`config.mk`:
```
export PLATFORM = asap7
export DESIGN_NAME = fifo_ctrl
export DESIGN_NICKNAME = d
export VERILOG_FILES = /design/src/rtl/fifo_pkg.sv /design/src/rtl/fifo_ctrl.sv
export SDC_FILE = /design/constraint.sdc
export NUM_CORES = 1
export LEC_CHECK = 0
export BUFFER_PORTS_ARGS = -buffer_cell BUFx3_ASAP7_75t_R
export CORE_MARGIN = 3
export CORE_UTILIZATION = 30
export CORNER = BC
export DETAILED_ROUTE_END_ITERATION = 7
export GPL_ROUTABILITY_DRIVEN = 0
export PLACE_DENSITY = 0.68
export SETUP_SLACK_MARGIN = 2.0
export SLEW_MARGIN = 20
export SYNTH_ARGS = -nofsm -noshare
export SYNTH_HDL_FRONTEND = slang
export SYNTH_SLANG_ARGS = --single-unit
```
`constraint.sdc`:
```
# times in ps, capacitances in fF
create_clock -name clk -period 468 [get_ports clk]
set_input_delay 46.8 -clock clk [delete_from_list [all_inputs] [get_ports clk]]
set_output_delay 46.8 -clock clk [all_outputs]
set_load 1 [all_outputs]
```
`src/rtl/fifo_pkg.sv`:
```
// Shared types and helpers for the FIFO controller and its CSR-facing status export.
package fifo_pkg;

    function automatic int depth_of(input int aw);
        return 1 << aw;
    endfunction

    localparam int FIFO_AWIDTH_DEF = 4;
    localparam int FIFO_DEPTH_DEF  = depth_of(FIFO_AWIDTH_DEF);

    typedef struct packed {
        logic full;
        logic empty;
        logic almost_full;
        logic almost_empty;
        logic err_ovf;
        logic err_udf;
    } fifo_status_t;

endpackage

```
`src/rtl/fifo_ctrl.sv`:
```
// Single-clock FIFO controller that sequences an external RAM with synchronous write and combinational read.
// It owns the pointers, the occupancy count, the threshold flags and the sticky error flags.
module fifo_ctrl
    import fifo_pkg::*;
#(
    parameter int DWIDTH   = 25,
    parameter int AWIDTH   = 4,
    parameter int AF_LEVEL = 12,
    parameter int AE_LEVEL = 2
) (
    input  logic              clk,
    input  logic              rst_n,
    input  logic              flush,
    input  logic              in_valid,
    output logic              in_ready,
    input  logic [DWIDTH-1:0] in_data,
    output logic              out_valid,
    input  logic              out_ready,
    output logic [DWIDTH-1:0] out_data,
    output logic              mem_wen,
    output logic [AWIDTH-1:0] mem_waddr,
    output logic [AWIDTH-1:0] mem_raddr,
    output logic [DWIDTH-1:0] mem_wdata,
    input  logic [DWIDTH-1:0] mem_rdata,
    output logic [AWIDTH:0]   count,
    output logic              almost_full,
    output logic              almost_empty,
    output logic              err_ovf,
    output logic              err_udf
);

    localparam logic [AWIDTH:0] AF_L = (AWIDTH+1)'(AF_LEVEL);
    localparam logic [AWIDTH:0] AE_L = (AWIDTH+1)'(AE_LEVEL);

    if (AF_LEVEL < 1 || AF_LEVEL > depth_of(AWIDTH)) begin : g_bad_af
        $error("fifo_ctrl: AF_LEVEL out of range");
    end
    if (AE_LEVEL < 0 || AE_LEVEL > depth_of(AWIDTH) - 1) begin : g_bad_ae
        $error("fifo_ctrl: AE_LEVEL out of range");
    end

    // Pointers carry one extra wrap bit so full and empty can be told apart.
    logic [AWIDTH:0] wptr, rptr, count_q, count_nxt;
    logic            af_q, ae_q, ovf_q, udf_q;
    logic            push, pop;
    fifo_status_t    st;

    assign st.full         = (wptr[AWIDTH] != rptr[AWIDTH]) &&
                             (wptr[AWIDTH-1:0] == rptr[AWIDTH-1:0]);
    assign st.empty        = (wptr == rptr);
    assign st.almost_full  = af_q;
    assign st.almost_empty = ae_q;
    assign st.err_ovf      = ovf_q;
    assign st.err_udf      = udf_q;

    assign in_ready     = !st.full;
    assign out_valid    = !st.empty;
    assign push         = in_valid & in_ready;
    assign pop          = out_valid & out_ready;

    assign mem_wen      = push & !flush;
    assign mem_waddr    = wptr[AWIDTH-1:0];
    assign mem_raddr    = rptr[AWIDTH-1:0];
    assign mem_wdata    = in_data;
    assign out_data     = mem_rdata;

    assign count        = count_q;
    assign almost_full  = st.almost_full;
    assign almost_empty = st.almost_empty;
    assign err_ovf      = st.err_ovf;
    assign err_udf      = st.err_udf;

    always_comb begin
        count_nxt = count_q;
        if (push && !pop)
            count_nxt = count_q + 1'b1;
        else if (pop && !push)
            count_nxt = count_q - 1'b1;
    end

    // Threshold flags come from the next count so they line up with the registered count.
    always_ff @(posedge clk or negedge rst_n) begin
        if (!rst_n) begin
            wptr    <= '0;
            rptr    <= '0;
            count_q <= '0;
            af_q    <= 1'b0;
            ae_q    <= 1'b1;
            ovf_q   <= 1'b0;
            udf_q   <= 1'b0;
        end else if (flush) begin
            wptr    <= '0;
            rptr    <= '0;
            count_q <= '0;
            af_q    <= 1'b0;
            ae_q    <= 1'b1;
            ovf_q   <= 1'b0;
            udf_q   <= 1'b0;
        end else begin
            if (push)
                wptr <= wptr + 1'b1;
            if (pop)
                rptr <= rptr + 1'b1;
            count_q <= count_nxt;
            af_q    <= (count_nxt >= AF_L);
            ae_q    <= (count_nxt <= AE_L);
            ovf_q   <= ovf_q | (in_valid & st.full);
            udf_q   <= udf_q | (out_ready & st.empty);
        end
    end

endmodule

```
==> results of run 1 <==
==> layer usage <==
layer  wire, µm  GRT usage (%)  vias up
M5           23           1.06       12
M3          153           3.56       79
M4           71           1.80       84
M6            1          0.169        0
M1            -              -      500
M7            0              0        -
M2          176           5.24      725
==> logic make-up (layout without fill, tap and decap cells) <==
family	after synthesis	in the layout	synth area share (%)
simple gates	53	53	21.0
other cells	1	19	0.190
buf+inv	87	50	25.5
compound gates	16	16	7.99
flops	19	19	31.3
xor+xnor	20	20	14.0
==> report_power, final <==
part / switching, W / total (W) / internal, W / leakage (nW)
registers: 0.0000133 / 0.0000673 / 0.0000539 / 1.98
logic: 0.0000424 / 0.000101 / 0.0000589 / 10.4
clock network: 0.0000202 / 0.0000434 / 0.0000231 / 0.359
total: 0.0000760 / 0.000212 / 0.000136 / 12.7
==> state kept, by name, indices dropped and copies added (netlist names) <==
name          flops
almost_empty      1
almost_full       1
count             5
err_ovf           1
err_udf           1
rptr              5
wptr              5
==> worst min path at each step <==
stage / from / end / slack [ps] / cells after the start
floorplan: rst_n / almost_empty / 21 / 0
global placement: err_ovf / err_ovf / 39 / 1
detailed placement: err_ovf / err_ovf / 41 / 1
CTS: rst_n / err_ovf / 11 / 1
global route: rst_n / wptr[4] / 10 / 1
finish: rst_n / wptr[4] / 12 / 1
==> worst max-delay path: cells and delay by family, from the launching register on <==
kind                   cells  cell delay (ps)
AO/OA/AOI/OAI              1               34
XOR/XNOR                   1               27
buffers and inverters      1               15
flip-flops                 1               65
AND/OR/NAND/NOR            2               43
==> cell type report <==
class / instances / area share (%)
clock buffers: 4 / 1.94
inverters: 22 / 4.14
repair buffers: 24 / 9.03
multi-input cells: 89 / 42.5
flip-flops and latches: 19 / 31.0
well taps: 62 / 7.78
tie cells: 19 / 3.58
==> cells in the final DEF (no fill, tap or decap) <==
master,count
OR3x1_ASAP7_75t_R,6
OA21x2_ASAP7_75t_R,2
NOR2x1_ASAP7_75t_R,6
AO22x2_ASAP7_75t_R,1
XNOR2x2_ASAP7_75t_R,13
AO31x2_ASAP7_75t_R,1
BUFx3_ASAP7_75t_R,24
AOI21x1_ASAP7_75t_R,2
INVx1_ASAP7_75t_R,22
XOR2x1_ASAP7_75t_R,1
AO21x1_ASAP7_75t_R,5
AND2x2_ASAP7_75t_R,11
TIEHIx1_ASAP7_75t_R,19
BUFx12_ASAP7_75t_R,1
BUFx2_ASAP7_75t_R,3
OR4x1_ASAP7_75t_R,4
AND3x1_ASAP7_75t_R,11
OA211x2_ASAP7_75t_R,2
NAND2x1_ASAP7_75t_R,6
DFFASRHQNx1_ASAP7_75t_R,19
OR4x2_ASAP7_75t_R,1
OAI21x1_ASAP7_75t_R,3
OR5x1_ASAP7_75t_R,1
XOR2x2_ASAP7_75t_R,6
OR2x2_ASAP7_75t_R,2
AND4x1_ASAP7_75t_R,5
==> stage by stage <==
stage	instances	hold WS [ps]	total power, W	setup WS, ps	cell area, µm²
after floorplan	214	21.0	0.000163	222	23.8
after global placement	235	39.3	0.000170	216	22.8
after detailed placement	235	40.5	0.000171	211	22.8
after CTS	239	11.4	0.000214	199	23.2
after global routing	239	10.1	0.000221	192	23.2
final	239	11.7	0.000212	201	23.2
==> impl_metrics.env, run 1 <==
export IMPL_clk_transition_reported_paths_ps=25
export IMPL_clock_tree_root_cell="BUFx2_ASAP7_75t_R"
export IMPL_final_setup_skew_ps=2.66
export IMPL_drt_pre_antenna_iters=3
export IMPL_slowest_delay_ps=65
export IMPL_initial_utilization_pct=31.6
export IMPL_max_cap_viol_count=0
export IMPL_total_clock_buffers_created_by_cts=3
export IMPL_postSynthAreaPerCell_um2=0.117
export IMPL_cts_hold_fix_buffers=0
export IMPL_mappedNetlistArea_um2=23.0
export IMPL_post_drt_wl_per_cell_um=1.78
export IMPL_buffer_ports_inserted=24
export IMPL_worstSkewPairLatency_ps=35
export IMPL_hold_violations=0
export IMPL_synth_top_cell_area_share_pct=31.3
export IMPL_top_level_ports=125
export IMPL_net_count_final=233
export IMPL_synthFlopType="DFFASRHQNx1_ASAP7_75t_R"
export IMPL_synth_warnings=1
export IMPL_critPathSlowestCell="DFFASRHQNx1_ASAP7_75t_R"
export IMPL_achievable_frequency_mhz=3740
export IMPL_finalMaxSlewViolations=0
export IMPL_rsz0062_at_grt="no"
export IMPL_cts_resized=0
export IMPL_globalRouteTotalUtil_pct=2.36
export IMPL_cp_arrival_ps=220
export IMPL_setup_viol_count_final=0
export IMPL_tightestPinTransition_ps=87.9
export IMPL_worstPathRequired_ps=421
export IMPL_worstHoldPathType="input pin to asynchronous set/reset pin"
export IMPL_setup_tns_ps=0
export IMPL_worstReg2RegEnd="almost_full"
export IMPL_grt_overflow_total=0
export IMPL_cts_max_path_buffers=2
export IMPL_crit_type="flop to primary output"
export IMPL_cts_setup_buffers=0
export IMPL_crit_path_max_fanout=8
export IMPL_synth_seq_area_share_pct=31.3
export IMPL_final_antenna_net_count=0
export IMPL_reg2regPathDepth=7
export IMPL_final_fill_count=369
export IMPL_maximum_number_of_pins_on_one_net_before_global_route_repair=20
export IMPL_die_w_um=14.8
export IMPL_synth_ff_latch_count=19
export IMPL_cp_endpoint="mem_wen"
export IMPL_synth_async_reset_ratio_pct=100
export IMPL_via_per_inst=5.86
export IMPL_multi_input_area_um2=9.89
export IMPL_regToRegSetupSlack_ps=209
export IMPL_ff_latch_area_um2=7.20
export IMPL_wirelength_um=426
export IMPL_post_synth_top_count_cell="BUFx2_ASAP7_75t_R"
export IMPL_final_util_pct=31.9
export IMPL_wire_length_of_the_first_global_routing_pass_um=647
export IMPL_endpoint_kind="primary output"
export IMPL_insertedDiodeCount=0
export IMPL_rows=31
export IMPL_power_per_cell_area_mw_per_mm2=9120
export IMPL_synth_common_cells="BUFx2_ASAP7_75t_R (62), INVx1_ASAP7_75t_R (22), DFFASRHQNx1_ASAP7_75t_R (19), XNOR2x2_ASAP7_75t_R (13)"
export IMPL_crit_path_cell_trace="XNOR2x2 -> AND4x1 -> AO21x1 -> NOR2x1 -> BUFx3"
export IMPL_synth_area_leaders="DFFASRHQNx1_ASAP7_75t_R (31%), BUFx2_ASAP7_75t_R (20%), XNOR2x2_ASAP7_75t_R (9.1%), AND2x2_ASAP7_75t_R (4.2%), AND3x1_ASAP7_75t_R (4.2%)"
export IMPL_worstSetupStartpointType="flop"
export IMPL_synthDistinctLibCells=26
export IMPL_vdd_ir_drop_worst_mv=1.49
export IMPL_drtIter0Drc=70
export IMPL_final_layout_size_suffix_gt1_share_pct=37.9
export IMPL_worst_r2r_startpoint="wptr[1]"
export IMPL_final_period_util_pct=57.1
export IMPL_number_of_global_route_vias_before_repair=1208
export IMPL_num_vias=1400
export IMPL_timing_slew_headroom_pct=72.5
export IMPL_core_area_um2=72.8
export IMPL_cts_sinks=19
export IMPL_critical_path_startpoint="wptr[0]"
export IMPL_area_growth_synth_to_final_pct=1.08
export IMPL_post_route_min_period_ps=267
export IMPL_run_status="finished clean"
export IMPL_synth_top_area_cell="DFFASRHQNx1_ASAP7_75t_R"
export IMPL_post_route_drc_count=0
export IMPL_tritoncts="done"
export IMPL_synth_cells=196
export IMPL_dp_hpwl_um=343
export IMPL_clock_tree_htree_level_count=1
export IMPL_die_height_um=14.8
export IMPL_floorplan_die_area_um2=218
export IMPL_leak_nw=12.7
Note: power is estimated with default switching activity, not from simulation.
==> run 2, diff against run 1 <==
--- a/config.mk
+++ b/config.mk
@@ -11,7 +11,7 @@
 export CORNER = BC
 export DETAILED_ROUTE_END_ITERATION = 7
 export GPL_ROUTABILITY_DRIVEN = 0
-export PLACE_DENSITY = 0.68
+export PLACE_DENSITY = 0.7
 export SETUP_SLACK_MARGIN = 2.0
 export SLEW_MARGIN = 20
 export SYNTH_ARGS = -nofsm -noshare
==> constraint.sdc (replaced) <==
# times in ps, capacitances in fF
create_clock -name clk -period 230 [get_ports clk]
set_input_delay 23 -clock clk [delete_from_list [all_inputs] [get_ports clk]]
set_output_delay 23 -clock clk [all_outputs]
set_load 1 [all_outputs]
==> run 2 against run 1 <==
Critical path type is now flop to flop. Critical path depth is 2 higher. Core utilization is 3.8 points higher. Clock skew is 0.94 ps higher. Via count is 7.7% higher. Register-to-register slack worse by 210 ps. Clock-buffer cell count stayed put. Largest power group unchanged. Sequential power is 96% higher. First-iteration DRC count is 59% lower. Combinational power is 150% higher. Flip-flop and latch count stayed put. The flow now finishes with violations (setup timing).
==> impl_metrics.env, run 2 (synthesized netlist as in run 1, its figures left out) <==
export IMPL_cts_max_path_buffers=2
export IMPL_crit_type="flop to flop"
export IMPL_final_antenna_net_count=0
export IMPL_clock_tree_htree_level_count=1
export IMPL_number_of_global_route_vias_before_repair=1330
export IMPL_holdPathStages=3
export IMPL_wire_length_of_the_first_global_routing_pass_um=696
export IMPL_clock_tree_root_cell="BUFx2_ASAP7_75t_R"
export IMPL_area_growth_synth_to_final_pct=13.1
export IMPL_worstSetupStartpointType="flop"
export IMPL_final_layout_size_suffix_gt1_share_pct=48.1
export IMPL_power_per_cell_area_mw_per_mm2=18100
export IMPL_dp_hpwl_um=364
export IMPL_worst_r2r_startpoint="rptr[1]"
export IMPL_final_period_util_pct=101
export IMPL_wirelength_um=462
export IMPL_endpoint_kind="flop"
export IMPL_grt_overflow_total=0
export IMPL_tightestPinTransition_ps=86.2
export IMPL_worstHoldEndpoint="err_ovf"
export IMPL_failed_checks="setup timing"
export IMPL_buffer_ports_inserted=24
export IMPL_timing_slew_headroom_pct=73.1
export IMPL_cp_arrival_ps=256
export IMPL_final_fill_count=373
export IMPL_final_setup_skew_ps=3.59
export IMPL_worstReg2RegEnd="almost_empty"
export IMPL_vdd_ir_drop_worst_mv=4.41
export IMPL_net_count_final=262
export IMPL_globalRouteTotalUtil_pct=2.54
export IMPL_setup_viol_count_final=3
export IMPL_clk_transition_reported_paths_ps=28
export IMPL_max_cap_viol_count=0
export IMPL_final_common_cell="BUFx3_ASAP7_75t_R"
export IMPL_leak_nw=16.1
export IMPL_hold_violations=0
export IMPL_crit_path_max_fanout=6
export IMPL_core_area_um2=72.8
export IMPL_post_route_drc_count=0
export IMPL_achievable_frequency_mhz=4310
export IMPL_total_clock_buffers_created_by_cts=3
export IMPL_insertedDiodeCount=0
export IMPL_maximum_number_of_pins_on_one_net_before_global_route_repair=18
export IMPL_worstSkewPairLatency_ps=35
export IMPL_floorplan_die_area_um2=218
export IMPL_regToRegSetupSlack_ps=-2
export IMPL_die_height_um=14.8
export IMPL_mostFrequentLayoutCells="BUFx3_ASAP7_75t_R (46), INVx1_ASAP7_75t_R (22), DFFASRHQNx1_ASAP7_75t_R (19), TIEHIx1_ASAP7_75t_R (19), XNOR2x2_ASAP7_75t_R (13)"
export IMPL_finish_instance_area_um2=26.0
export IMPL_post_route_min_period_ps=232
export IMPL_die_w_um=14.8
export IMPL_setup_tns_ps=-4.07
export IMPL_worst_slack_ps=-1.88
export IMPL_run_status="complete, but fails checks"
export IMPL_rows=31
export IMPL_worstHoldPathType="input pin to flop"
export IMPL_top_level_ports=125
export IMPL_drtIter0Drc=29
export IMPL_tritoncts="done"
export IMPL_cts_sinks=19
export IMPL_drt_pre_antenna_iters=4
export IMPL_initial_utilization_pct=31.6
export IMPL_via_per_inst=5.63
export IMPL_post_dp_cell_area_um2=24.5
export IMPL_worstPathRequired_ps=254
export IMPL_reg2regPathDepth=7
export IMPL_finalMaxSlewViolations=0
export IMPL_startpoint_of_the_worst_hold_path="flush"
export IMPL_post_drt_wl_per_cell_um=1.72
export IMPL_rsz0062_at_grt="yes"
export IMPL_num_vias=1508
## run 2: changes by cell type in the layout (fill, tap and decap cells not counted), moves of 2 or more
cell | previous run | this run
BUFx3_ASAP7_75t_R | 24 | 46
AO21x2_ASAP7_75t_R | 0 | 2
AO21x1_ASAP7_75t_R | 5 | 3
BUFx2_ASAP7_75t_R | 3 | 7
BUFx6f_ASAP7_75t_R | 0 | 3
## run 2: worst max-delay path: stages, from the launching register on
cell	delay, ps
DFFASRHQNx1_ASAP7_75t_R	52
XOR2x2_ASAP7_75t_R	25
OR5x1_ASAP7_75t_R	37
OA211x2_ASAP7_75t_R	36
AND3x1_ASAP7_75t_R	18
AOI21x1_ASAP7_75t_R	13
XNOR2x2_ASAP7_75t_R	24
AO31x2_ASAP7_75t_R	15
## run 2: repair_timing
action,4_1_cts,5_1_grt
pin swaps,5,10
hold endpoints to repair,22,0
setup buffers,2,4
resized for setup,4,3
endpoints found under the setup margin,5,7
hold buffers,4,0
## run 2: layout make-up
| type | count | area (µm²) | share of cell area [%] |
|---|---|---|---|
| well taps | 62 | 1.81 | 6.95 |
| flip-flops and latches | 19 | 7.20 | 27.7 |
| multi-input cells | 89 | 9.99 | 38.4 |
| clock buffers | 4 | 0.452 | 1.74 |
| tie cells | 19 | 0.831 | 3.20 |
| repair buffers | 53 | 4.75 | 18.3 |
| inverters | 22 | 0.962 | 3.70 |
## run 2: worst max path at each step
stage | start | endpoint | cells past startpoint
detailed placement | rptr[1] | almost_empty | 7
global route | rptr[1] | almost_empty | 7
floorplan | wptr[1] | almost_empty | 8
finish | rptr[1] | almost_empty | 7
CTS | rptr[3] | almost_empty | 7
global placement | wptr[1] | almost_empty | 7
## run 2: metrics by stage
| step | total power, W | hold slack, ps | worst slack, ps | util (%) | cells |
|---|---|---|---|---|---|
| after CTS | 0.000468 | 5.54 | -5.05 | 35.1 | 264 |
| after floorplan | 0.000331 | -2.79 | -12.2 | - | 214 |
| after detailed placement | 0.000369 | 26.8 | -6.58 | 33.6 | 254 |
| after global routing | 0.000490 | 5.81 | -7.79 | 35.7 | 268 |
| after global placement | 0.000369 | 26.4 | -4.86 | 33.6 | 254 |
| final | 0.000471 | 5.13 | -1.88 | 35.7 | 268 |
## run 2: layer usage
metal | share of wire [%] | track usage (%) | wire length, µm
M4 | 18 | 1.93 | 85
M2 | 37 | 5.24 | 172
M5 | 6.7 | 1.27 | 31
M7 | 0 | 0 | 0
M3 | 37 | 4.06 | 171
M6 | 0.22 | 0.225 | 1
## run 2: where the power goes
group | total (W) | switching (W) | internal [W]
registers | 0.000132 | 0.0000227 | 0.000110
clock network | 0.0000893 | 0.0000421 | 0.0000471
logic | 0.000249 | 0.0000978 | 0.000151
total | 0.000471 | 0.000163 | 0.000308
